File: config.mk
export PLATFORM = ihp-sg13g2
export DESIGN_NAME = spi_master_mc
export DESIGN_NICKNAME = d
export VERILOG_FILES = /design/src/rtl/spi_master_mc.sv
export SDC_FILE = /design/constraint.sdc
export NUM_CORES = 1
export LEC_CHECK = 0
export BUFFER_PORTS_ARGS = -buffer_cell sg13g2_buf_1
export CAP_MARGIN = 10
export CORE_MARGIN = 17
export CORE_UTILIZATION = 40
export DETAILED_ROUTE_END_ITERATION = 12
export HOLD_SLACK_MARGIN = 0.06
export PLACE_DENSITY = 0.67
export SLEW_MARGIN = 40
export SYNTH_ARGS = -nofsm -noshare
export SYNTH_HDL_FRONTEND = slang
export SYNTH_SLANG_ARGS = --single-unit
export TNS_END_PERCENT = 20
File: constraint.sdc
create_clock -name user_clk -period 3.17 [get_ports user_clk]
set_clock_uncertainty 0.2 [all_clocks]
set_input_delay 0.7925 -clock user_clk [delete_from_list [all_inputs] [get_ports user_clk]]
set_output_delay 0.7925 -clock user_clk [all_outputs]
set_load 0.02 [all_outputs]
File: src/rtl/spi_master_mc.sv
// spi_master_mc: full-duplex SPI master with runtime CPOL/CPHA, per-word length and one-hot CS hold.
// Optional SPI_MASTER_MC_LOOPBACK_EN adds i_loopback (rx taps MOSI internally, CS kept inactive).
module spi_master_mc #(
    parameter int unsigned CLK_DIV    = 4,
    parameter int unsigned NUM_CS     = 4,
    parameter int unsigned MAX_WIDTH  = 32,
    parameter int unsigned CS_ACT_LVL = 0,
    parameter int unsigned MSB_FIRST  = 1,
    localparam int unsigned LEN_W = $clog2(MAX_WIDTH + 1),
    localparam int unsigned SEL_W = (NUM_CS > 1) ? $clog2(NUM_CS) : 1
) (
    input  logic                 user_clk,
    input  logic                 user_rst,
    input  logic                 i_cmd_valid,
    output logic                 o_cmd_ready,
    input  logic                 i_cpol,
    input  logic                 i_cpha,
    input  logic [LEN_W-1:0]     i_len,
    input  logic [SEL_W-1:0]     i_cs_sel,
    input  logic                 i_cs_hold,
    input  logic [MAX_WIDTH-1:0] i_wr_data,
    output logic                 o_rd_valid,
    output logic [MAX_WIDTH-1:0] o_rd_data,
    output logic                 o_busy,
    output logic [NUM_CS-1:0]    o_cs,
    output logic                 o_sclk,
    output logic                 o_mosi,
`ifdef SPI_MASTER_MC_LOOPBACK_EN
    input  logic                 i_loopback,
`endif
    input  logic                 i_miso
);

    localparam int unsigned EDGE_W  = LEN_W + 1;
    localparam int unsigned DIV_W   = $clog2(CLK_DIV);
    localparam int unsigned TMO_CYC = 256 * CLK_DIV;
    localparam int unsigned TMO_W   = $clog2(TMO_CYC);

    typedef enum logic [2:0] {StIdle, StLead, StShift, StTrail, StHold} state_e;

    state_e               state_q;
    logic [DIV_W-1:0]     div_q;
    logic [TMO_W-1:0]     tmo_q;
    logic [EDGE_W-1:0]    edge_q;
    logic [LEN_W-1:0]     len_q;
    logic                 cpha_q;
    logic                 hold_q;
    logic                 gap_q;
    logic                 lb_q;
    logic [MAX_WIDTH-1:0] tx_q;
    logic [MAX_WIDTH-1:0] rx_q;
    logic [NUM_CS-1:0]    cs_act_q;
    logic [NUM_CS-1:0]    pend_cs_q;
    logic                 ready_q;
    logic                 rd_valid_q;
    logic                 busy_q;
    logic                 sclk_q;
    logic                 mosi_q;
    logic [MAX_WIDTH-1:0] rd_data_q;

    logic                 accept;
    logic [LEN_W-1:0]     cmd_len;
    logic [MAX_WIDTH-1:0] cmd_tx;
    logic [NUM_CS-1:0]    cmd_cs;
    logic                 cmd_lb;
    logic                 cmd_first;
    logic                 div_end;
    logic                 tmo_end;
    logic                 odd_edge;
    logic                 last_edge;
    logic                 do_sample;
    logic                 do_shift;
    logic                 rx_bit;
    logic                 tx_head;
    logic [MAX_WIDTH-1:0] tx_next;
    logic [MAX_WIDTH-1:0] rx_next;
    logic [MAX_WIDTH-1:0] rx_just;

    always_comb begin
        accept = i_cmd_valid && ready_q;

        cmd_len = i_len;
        if (i_len == '0) begin
            cmd_len = LEN_W'(1);
        end else if (i_len > LEN_W'(MAX_WIDTH)) begin
            cmd_len = LEN_W'(MAX_WIDTH);
        end

        // MSB-first words are left-aligned so the head bit is always tx_q[MAX_WIDTH-1]
        if (MSB_FIRST != 0) begin
            cmd_tx = i_wr_data << (MAX_WIDTH - 32'(cmd_len));
        end else begin
            cmd_tx = i_wr_data & ({MAX_WIDTH{1'b1}} >> (MAX_WIDTH - 32'(cmd_len)));
        end
        cmd_first = (MSB_FIRST != 0) ? cmd_tx[MAX_WIDTH-1] : cmd_tx[0];

        cmd_cs = '0;
        for (int i = 0; i < NUM_CS; i++) begin
            if (i_cs_sel == SEL_W'(i)) cmd_cs[i] = 1'b1;
        end
`ifdef SPI_MASTER_MC_LOOPBACK_EN
        cmd_lb = i_loopback;
`else
        cmd_lb = 1'b0;
`endif
        if (cmd_lb) cmd_cs = '0;

        div_end   = (div_q == DIV_W'(CLK_DIV - 1));
        tmo_end   = (tmo_q == TMO_W'(TMO_CYC - 1));
        odd_edge  = ~edge_q[0];
        last_edge = (edge_q == ({len_q, 1'b0} - EDGE_W'(1)));
        do_sample = (state_q == StShift) && div_end && (odd_edge != cpha_q);
        // With cpha=1 edge 1 re-drives the bit already presented at accept
        do_shift  = (state_q == StShift) && div_end && !last_edge &&
                    (cpha_q ? (odd_edge && (edge_q != '0)) : !odd_edge);

        rx_bit  = lb_q ? mosi_q : i_miso;
        tx_next = (MSB_FIRST != 0) ? (tx_q << 1) : (tx_q >> 1);
        tx_head = (MSB_FIRST != 0) ? tx_q[MAX_WIDTH-2] : tx_q[1];
        rx_next = (MSB_FIRST != 0) ? {rx_q[MAX_WIDTH-2:0], rx_bit} : {rx_bit, rx_q[MAX_WIDTH-1:1]};
        rx_just = (MSB_FIRST != 0) ? rx_q : (rx_q >> (MAX_WIDTH - 32'(len_q)));
    end

    always_ff @(posedge user_clk) begin
        if (user_rst) begin
            state_q    <= StIdle;
            div_q      <= '0;
            tmo_q      <= '0;
            edge_q     <= '0;
            len_q      <= LEN_W'(1);
            cpha_q     <= 1'b0;
            hold_q     <= 1'b0;
            gap_q      <= 1'b0;
            lb_q       <= 1'b0;
            tx_q       <= '0;
            rx_q       <= '0;
            cs_act_q   <= '0;
            pend_cs_q  <= '0;
            ready_q    <= 1'b1;
            rd_valid_q <= 1'b0;
            busy_q     <= 1'b0;
            sclk_q     <= 1'b0;
            mosi_q     <= 1'b0;
            rd_data_q  <= '0;
        end else begin
            rd_valid_q <= 1'b0;
            if (do_sample) rx_q <= rx_next;
            if (do_shift) begin
                tx_q   <= tx_next;
                mosi_q <= tx_head;
            end
            unique case (state_q)
                StIdle, StHold: begin
                    if (state_q == StHold) tmo_q <= tmo_q + 1'b1;
                    if (accept) begin
                        state_q   <= StLead;
                        ready_q   <= 1'b0;
                        busy_q    <= 1'b1;
                        div_q     <= '0;
                        edge_q    <= '0;
                        tmo_q     <= '0;
                        cpha_q    <= i_cpha;
                        len_q     <= cmd_len;
                        hold_q    <= i_cs_hold;
                        lb_q      <= cmd_lb;
                        tx_q      <= cmd_tx;
                        mosi_q    <= cmd_first;
                        rx_q      <= '0;
                        sclk_q    <= i_cpol;
                        pend_cs_q <= cmd_cs;
                        // Switching slaves mid-burst inserts a CS-inactive gap before LEAD
                        if ((state_q == StHold) && (cs_act_q != cmd_cs)) begin
                            gap_q    <= 1'b1;
                            cs_act_q <= '0;
                        end else begin
                            gap_q    <= 1'b0;
                            cs_act_q <= cmd_cs;
                        end
                    end else if ((state_q == StHold) && tmo_end) begin
                        state_q  <= StIdle;
                        busy_q   <= 1'b0;
                        cs_act_q <= '0;
                    end
                end
                StLead: begin
                    div_q <= div_q + 1'b1;
                    if (div_end) begin
                        div_q <= '0;
                        if (gap_q) begin
                            gap_q    <= 1'b0;
                            cs_act_q <= pend_cs_q;
                        end else begin
                            state_q <= StShift;
                        end
                    end
                end
                StShift: begin
                    div_q <= div_q + 1'b1;
                    if (div_end) begin
                        div_q  <= '0;
                        sclk_q <= ~sclk_q;
                        edge_q <= edge_q + 1'b1;
                        if (last_edge) state_q <= StTrail;
                    end
                end
                StTrail: begin
                    div_q <= div_q + 1'b1;
                    if (div_end) begin
                        div_q      <= '0;
                        rd_valid_q <= 1'b1;
                        rd_data_q  <= rx_just;
                        ready_q    <= 1'b1;
                        if (hold_q) begin
                            state_q <= StHold;
                            tmo_q   <= '0;
                        end else begin
                            state_q  <= StIdle;
                            busy_q   <= 1'b0;
                            cs_act_q <= '0;
                        end
                    end
                end
                default: state_q <= StIdle;
            endcase
        end
    end

    assign o_cmd_ready = ready_q;
    assign o_rd_valid  = rd_valid_q;
    assign o_rd_data   = rd_data_q;
    assign o_busy      = busy_q;
    assign o_cs        = (CS_ACT_LVL != 0) ? cs_act_q : ~cs_act_q;
    assign o_sclk      = sclk_q;
    assign o_mosi      = mosi_q;

endmodule

Yosys cells after proc, flatten, opt, wreduce, memory -nomap -nowiden
Cells that the tools add are included.
W data, S select, Z words.

storage, ports and cells
  output and inout port bits = 41
  word-level logic and storage cells = 143
  bits of input ports = 47
  bits in registers = 140

cells by class
  eq/ne operators = 23
  reduce and logical (&&, ||, !) cells = 31
  multiplexer cells = 60
  $lt $le $gt $ge = 1
  bitwise logic cells = 4
  add/subtract/negate cells = 5
  shifts and indexed selects = 1

operator list
  kind                     number
  $mux W32                 6
  $mux W10                 4
  $shl A32 B32 Y32         1
  $mux W4                  7
  $mux W3                  8
  $mux W1                  20
  $pmux W10 S2             1
  $ne A2 B2 Y1 const B     9
  $mux W7                  2
  $pmux W7 S2              1
  $mux W6                  2
  $pmux W3 S4              1
  $pmux W4 S3              1
  $reduce_and A6 Y1        2
  $add A10 B1 Y10 const B  1
  $eq A10 B10 Y1 const B   1
  $reduce_and A3 Y1        3
  $logic_and A1 B1 Y1      8
  $pmux W1 S2              4
  $reduce_and A4 Y1        2
  $reduce_bool A2 Y1       4
  $add A7 B1 Y7 const B    1
  $eq A7 B7 Y1             1
  $reduce_bool A7 Y1       1
  24 further kinds         34

Depth between registers and ports, before layout
  word-level depth = 8
  depth in mapped cells = 12
  gate-level depth less buffers = 7

Least setup slack after synthesis
Ideal clock, no wire load.

  path kind = input to register
  from = input port i_len[1]
  to = register tx_q[22]
  slack = 0.905 ns
  buffers on the path = 4
  data arrival time = 1.933 ns
  library setup time = 0.132 ns
  stages on the path = 11
  data required time = 2.838 ns
  path through = buf_8 > or2_1 > buf_4 > a21o_1 > nor2_1 > buf_4 > buf_4 > mux2_1 > a22oi_1 > a21o_1 > nand4_1

on the way
  longest elaborated chain between the ends = 7
  elaborated cells on any way between the ends = 8
  classes of those cells = add/sub (1); order compare (1); shift (1); mux (4); reduce/logical (1)

RTL lines
  what                  line  RTL
  start, declared       18    input logic [LEN_W-1:0] i_len,
  $gt A6 B6 Y1          85    end else if (i_len > LEN_W'(MAX_WIDTH)) begin
  $mux W6               85
  $mux W6 (*)           83    if (i_len == '0) begin
  $sub A6 B6 Y7 (*)     91    cmd_tx = i_wr_data << (MAX_WIDTH - 32'(cmd_len));
  $shl A32 B32 Y32 (*)  91
  $mux W32 (*)          155   if (accept) begin
  $mux W32 (*)          152   unique case (state_q)
  end signal, assigned  149   tx_q <= tx_next;
  end signal, assigned  166   tx_q <= cmd_tx;
  end, declared         50    logic [MAX_WIDTH-1:0] tx_q;

Every way passes the cells marked *; elsewhere a longest branch is shown, timed or not.
A chain may end at the register's enable or synchronous reset.

Worst setup path in the final report
  from = input port i_len[0]
  to = register tx_q[28]

Same word-level chain as after synthesis.

==> results.py <==
metrics = {
    "outcome": {
        "status": "complete, but fails checks",
        "violations": "fanout limit",
    },
    "floorplan": {
        "die_area_um2": 58800,
        "pin_count": 88,
        "initial_core_util_pct": 40.98,
        "dieHeight_um": 242.5,
        "die_x_um": 242.5,
        "row_count": 54,
        "taps": 0,
        "core_um2": 42420,
    },
    "synthesis": {
        "yosysSeqAreaShare_pct": 39.17,
        "synth_cells": 1215,
        "avgSynthCellArea_um2": 14.31,
        "ys_types": 40,
        "syn-cell-area_um2": 17390,
        "synth_top_area_share_pct": 39.17,
        "synth_most_common_cell": "nand2_1",
        "yosys_warnings": 1,
        "ys.flop_type": "dfrbpq_1",
        "yosysTopAreaCell": "dfrbpq_1",
        "ys_ff_latch": 139,
        "synth_area_leaders": "dfrbpq_1, nand2_1, a21oi_1",
        "ys_top_cells_by_count": "nand2_1, dfrbpq_1, a21oi_1",
    },
    "grt": {
        "metal4_usage_pct": 0.2005,
        "grt_usage_pct": 8.503,
        "top_usage_layer": "Metal2",
        "use_metal2_pct": 21.67,
        "first_global_vias": 9240,
        "grt_pass1_wl_um": 59820,
        "grt_max_degree": 17,
        "antenna_found_initial": 0,
        "grt_use_metal3_pct": 13.05,
        "grt_remaining_overflow": 0,
    },
    "cts": {
        "cts_hold_buf": 0,
        "cts_tree": "done",
        "root_buffer": "buf_8",
        "cts_setup_buffers": 0,
        "cts_made_buffers": 49,
        "clk_pin_slew_ns": 0.02,
        "clock_latency_ns": 0.38,
        "clockBufferDepth": 3,
        "cts_resized": 0,
        "cts.sinks": 139,
        "cts_max_level": 5,
    },
    "final_layout": {
        "utilization_pct": 47.73,
        "drive_gt1_share_pct": 5.827,
        "diodes": 0,
        "syn_to_final_growth_pct": 16.47,
        "nNetsFinal": 1531,
    },
    "sta": {
        "fmax_ghz": 0.3910,
        "worst_slack_ns": 0.6127,
        "drv_slew": 0,
        "setup-tns-final_ns": 0,
        "rsz0062_at_grt": "no",
        "drv_fanout": 1,
        "tightest_slew_ns": 0.4735,
        "period_minus_slack_ns": 2.557,
        "hold_viol": 0,
        "finalSetupViolCount": 0,
        "max-slew-margin-rel_pct": 81.12,
        "final.period_utilization_pct": 80.67,
    },
    "detailed_routing": {
        "drt-initial-drc-count": 555,
        "first_pass_iters": 5,
        "via_per_inst": 6.155,
        "ant_nets": 0,
        "wire_per_inst_um": 24.99,
        "vias": 9190,
        "remaining_drc_errors": 0,
        "routed_wl_um": 37310,
    },
    "min_path": {
        "hold_start": "o_rd_data[12]",
        "hp-class": "flop to flop",
        "worstHoldPathCells": 2,
        "hold_end": "o_rd_data[12]",
    },
    "critical_path": {
        "critPathLaunchType": "input pin",
        "slowest_stage": "buf_1",
        "cpMostUsedCell": "buf_1",
        "critical_path_class": "input pin to flop",
        "crit_family": "buffers and inverters",
        "cp_max_fo": 8,
        "r2r_slack_ns": 1.04,
        "r2r_end": "tx_q[11]",
        "critPathRequiredTime_ns": 3.22,
        "worstPathArrival_ns": 2.60,
        "r2r_start": "len_q[0]",
        "reg2reg_depth": 9,
        "path_buf_inv": 6,
        "max_stage_delay_ns": 0.20,
        "crit_path_end_kind": "flop",
        "path_cells": "buf_1 > buf_1 > buf_1 > buf_1 > buf_1 > buf_1 > mux2_1 > nor2_1 > a221oi_1 > a21oi_1 > a221oi_1 > a21o_1 > a21o_1",
    },
    "power": {
        "ir_drop_mv": 3.759,
        "swShare_pct": 22.39,
        "combPwrFrac_pct": 15.6,
        "p_leak_nw": 1466,
        "internal-power_mw": 4.394,
        "p_sw_mw": 1.268,
        "p_seq_share_pct": 46.4,
        "finalPower_mw": 5.664,
        "clock_power_share_pct": 38.0,
        "power_density_nw_per_um2": 279.7,
    },
    "placement": {
        "dp_slack_ns": 0.2821,
        "gp_congestion": 0.5160,
        "port_buffers": 87,
        "post-dp-hpwl_um": 29490,
    },
    "run": {
        "cap_violations": 0,
    },
}
==> cells in the final DEF (no fill, tap or decap), types with 20 or more instances in the layout <==
cell,n
nand2_1,210
buf_1,193
dfrbpq_1,139
tiehi,139
a21oi_1,138
nor2_1,89
nand3_1,74
inv_1,58
mux2_1,56
o21ai_1,49
buf_8,34
a221oi_1,26
a22oi_1,25
a21o_1,25
nor3_1,24
nand2b_1,24
nor2b_1,20
nand4_1,20
==> kinds of logic (layout without fill, tap and decap cells) <==
kind of cell | Yosys count | after routing | share of synthesized area [%]
simple gates | 559 | 559 | 27.91
compound gates | 268 | 268 | 15.73
buf+inv | 172 | 312 | 8.526
flops | 139 | 139 | 39.17
mux | 65 | 65 | 7.712
xor+xnor | 11 | 11 | 0.9183
other cells | 1 | 139 | 0.04174
==> sequential cells by signal, summed over array words and instances (netlist names) <==
signal,count
cpha_q,1
cs_act_q,4
div_q,2
edge_q,7
gap_q,1
hold_q,1
len_q,6
o_busy,1
o_cmd_ready,1
o_mosi,1
o_rd_data,32
o_rd_valid,1
o_sclk,1
pend_cs_q,4
rx_just,32
state_q,3
tmo_q,10
tx_q,31
==> worst max path at each step <==
stage | from | end | slack, ns | depth (start not counted)
2_1_floorplan | i_len[1] | tx_q[22] | 0.91 | 11
3_3_place_gp | i_len[0] | tx_q[21] | 0.30 | 10
3_5_place_dp | i_len[0] | tx_q[21] | 0.28 | 10
4_1_cts | i_len[0] | tx_q[28] | 0.67 | 13
5_1_grt | i_len[0] | tx_q[26] | 0.48 | 13
6_report | i_len[0] | tx_q[28] | 0.61 | 13
==> stage by stage <==
stage | cell area (um^2) | std cells | hold slack [ns]
floorplan | 18390 | 1353 | 0.07333
global placement | 18690 | 1433 | 0.08471
detailed placement | 18690 | 1433 | 0.08928
CTS | 20250 | 1493 | 0.08514
global route | 20250 | 1493 | 0.1041
finish | 20250 | 1493 | 0.09096
==> layout make-up <==
class	count	area, um^2
Clock buffer	49	1504
Tie cell	139	1009
Fill cell	2581	22170
Multi-Input combinational cell	903	9088
Inverter	47	255.8
Timing Repair Buffer	205	1524
Sequential cell	139	6809
Clock inverter	11	59.88
==> per-layer routing <==
layer,share of wire (%),wire length [um]
Metal5,0.024,9
Metal4,4.7,1767
Metal3,44,16360
Metal2,51,19180
==> power by group through the flow <==
stage	Combinational, mW	Sequential (mW)	Clock (mW)
after floorplan	0.671	2.62	0
after global placement	0.864	2.64	0
after global routing	0.982	2.64	2.27
after CTS	0.877	2.63	2.17
after detailed placement	0.873	2.65	0
final	0.884	2.63	2.15
==> worst register-to-register path: stages (launching register included) <==
cell and delay (ns):
dfrbpq_1 0.22, nor4_2 0.22, xnor2_1 0.10, a221oi_1 0.19
nor3_2 0.15, nor2_2 0.14, buf_1 0.23, buf_1 0.26
mux2_1 0.21, a21o_1 0.12
Note: power is estimated with default switching activity, not from simulation.
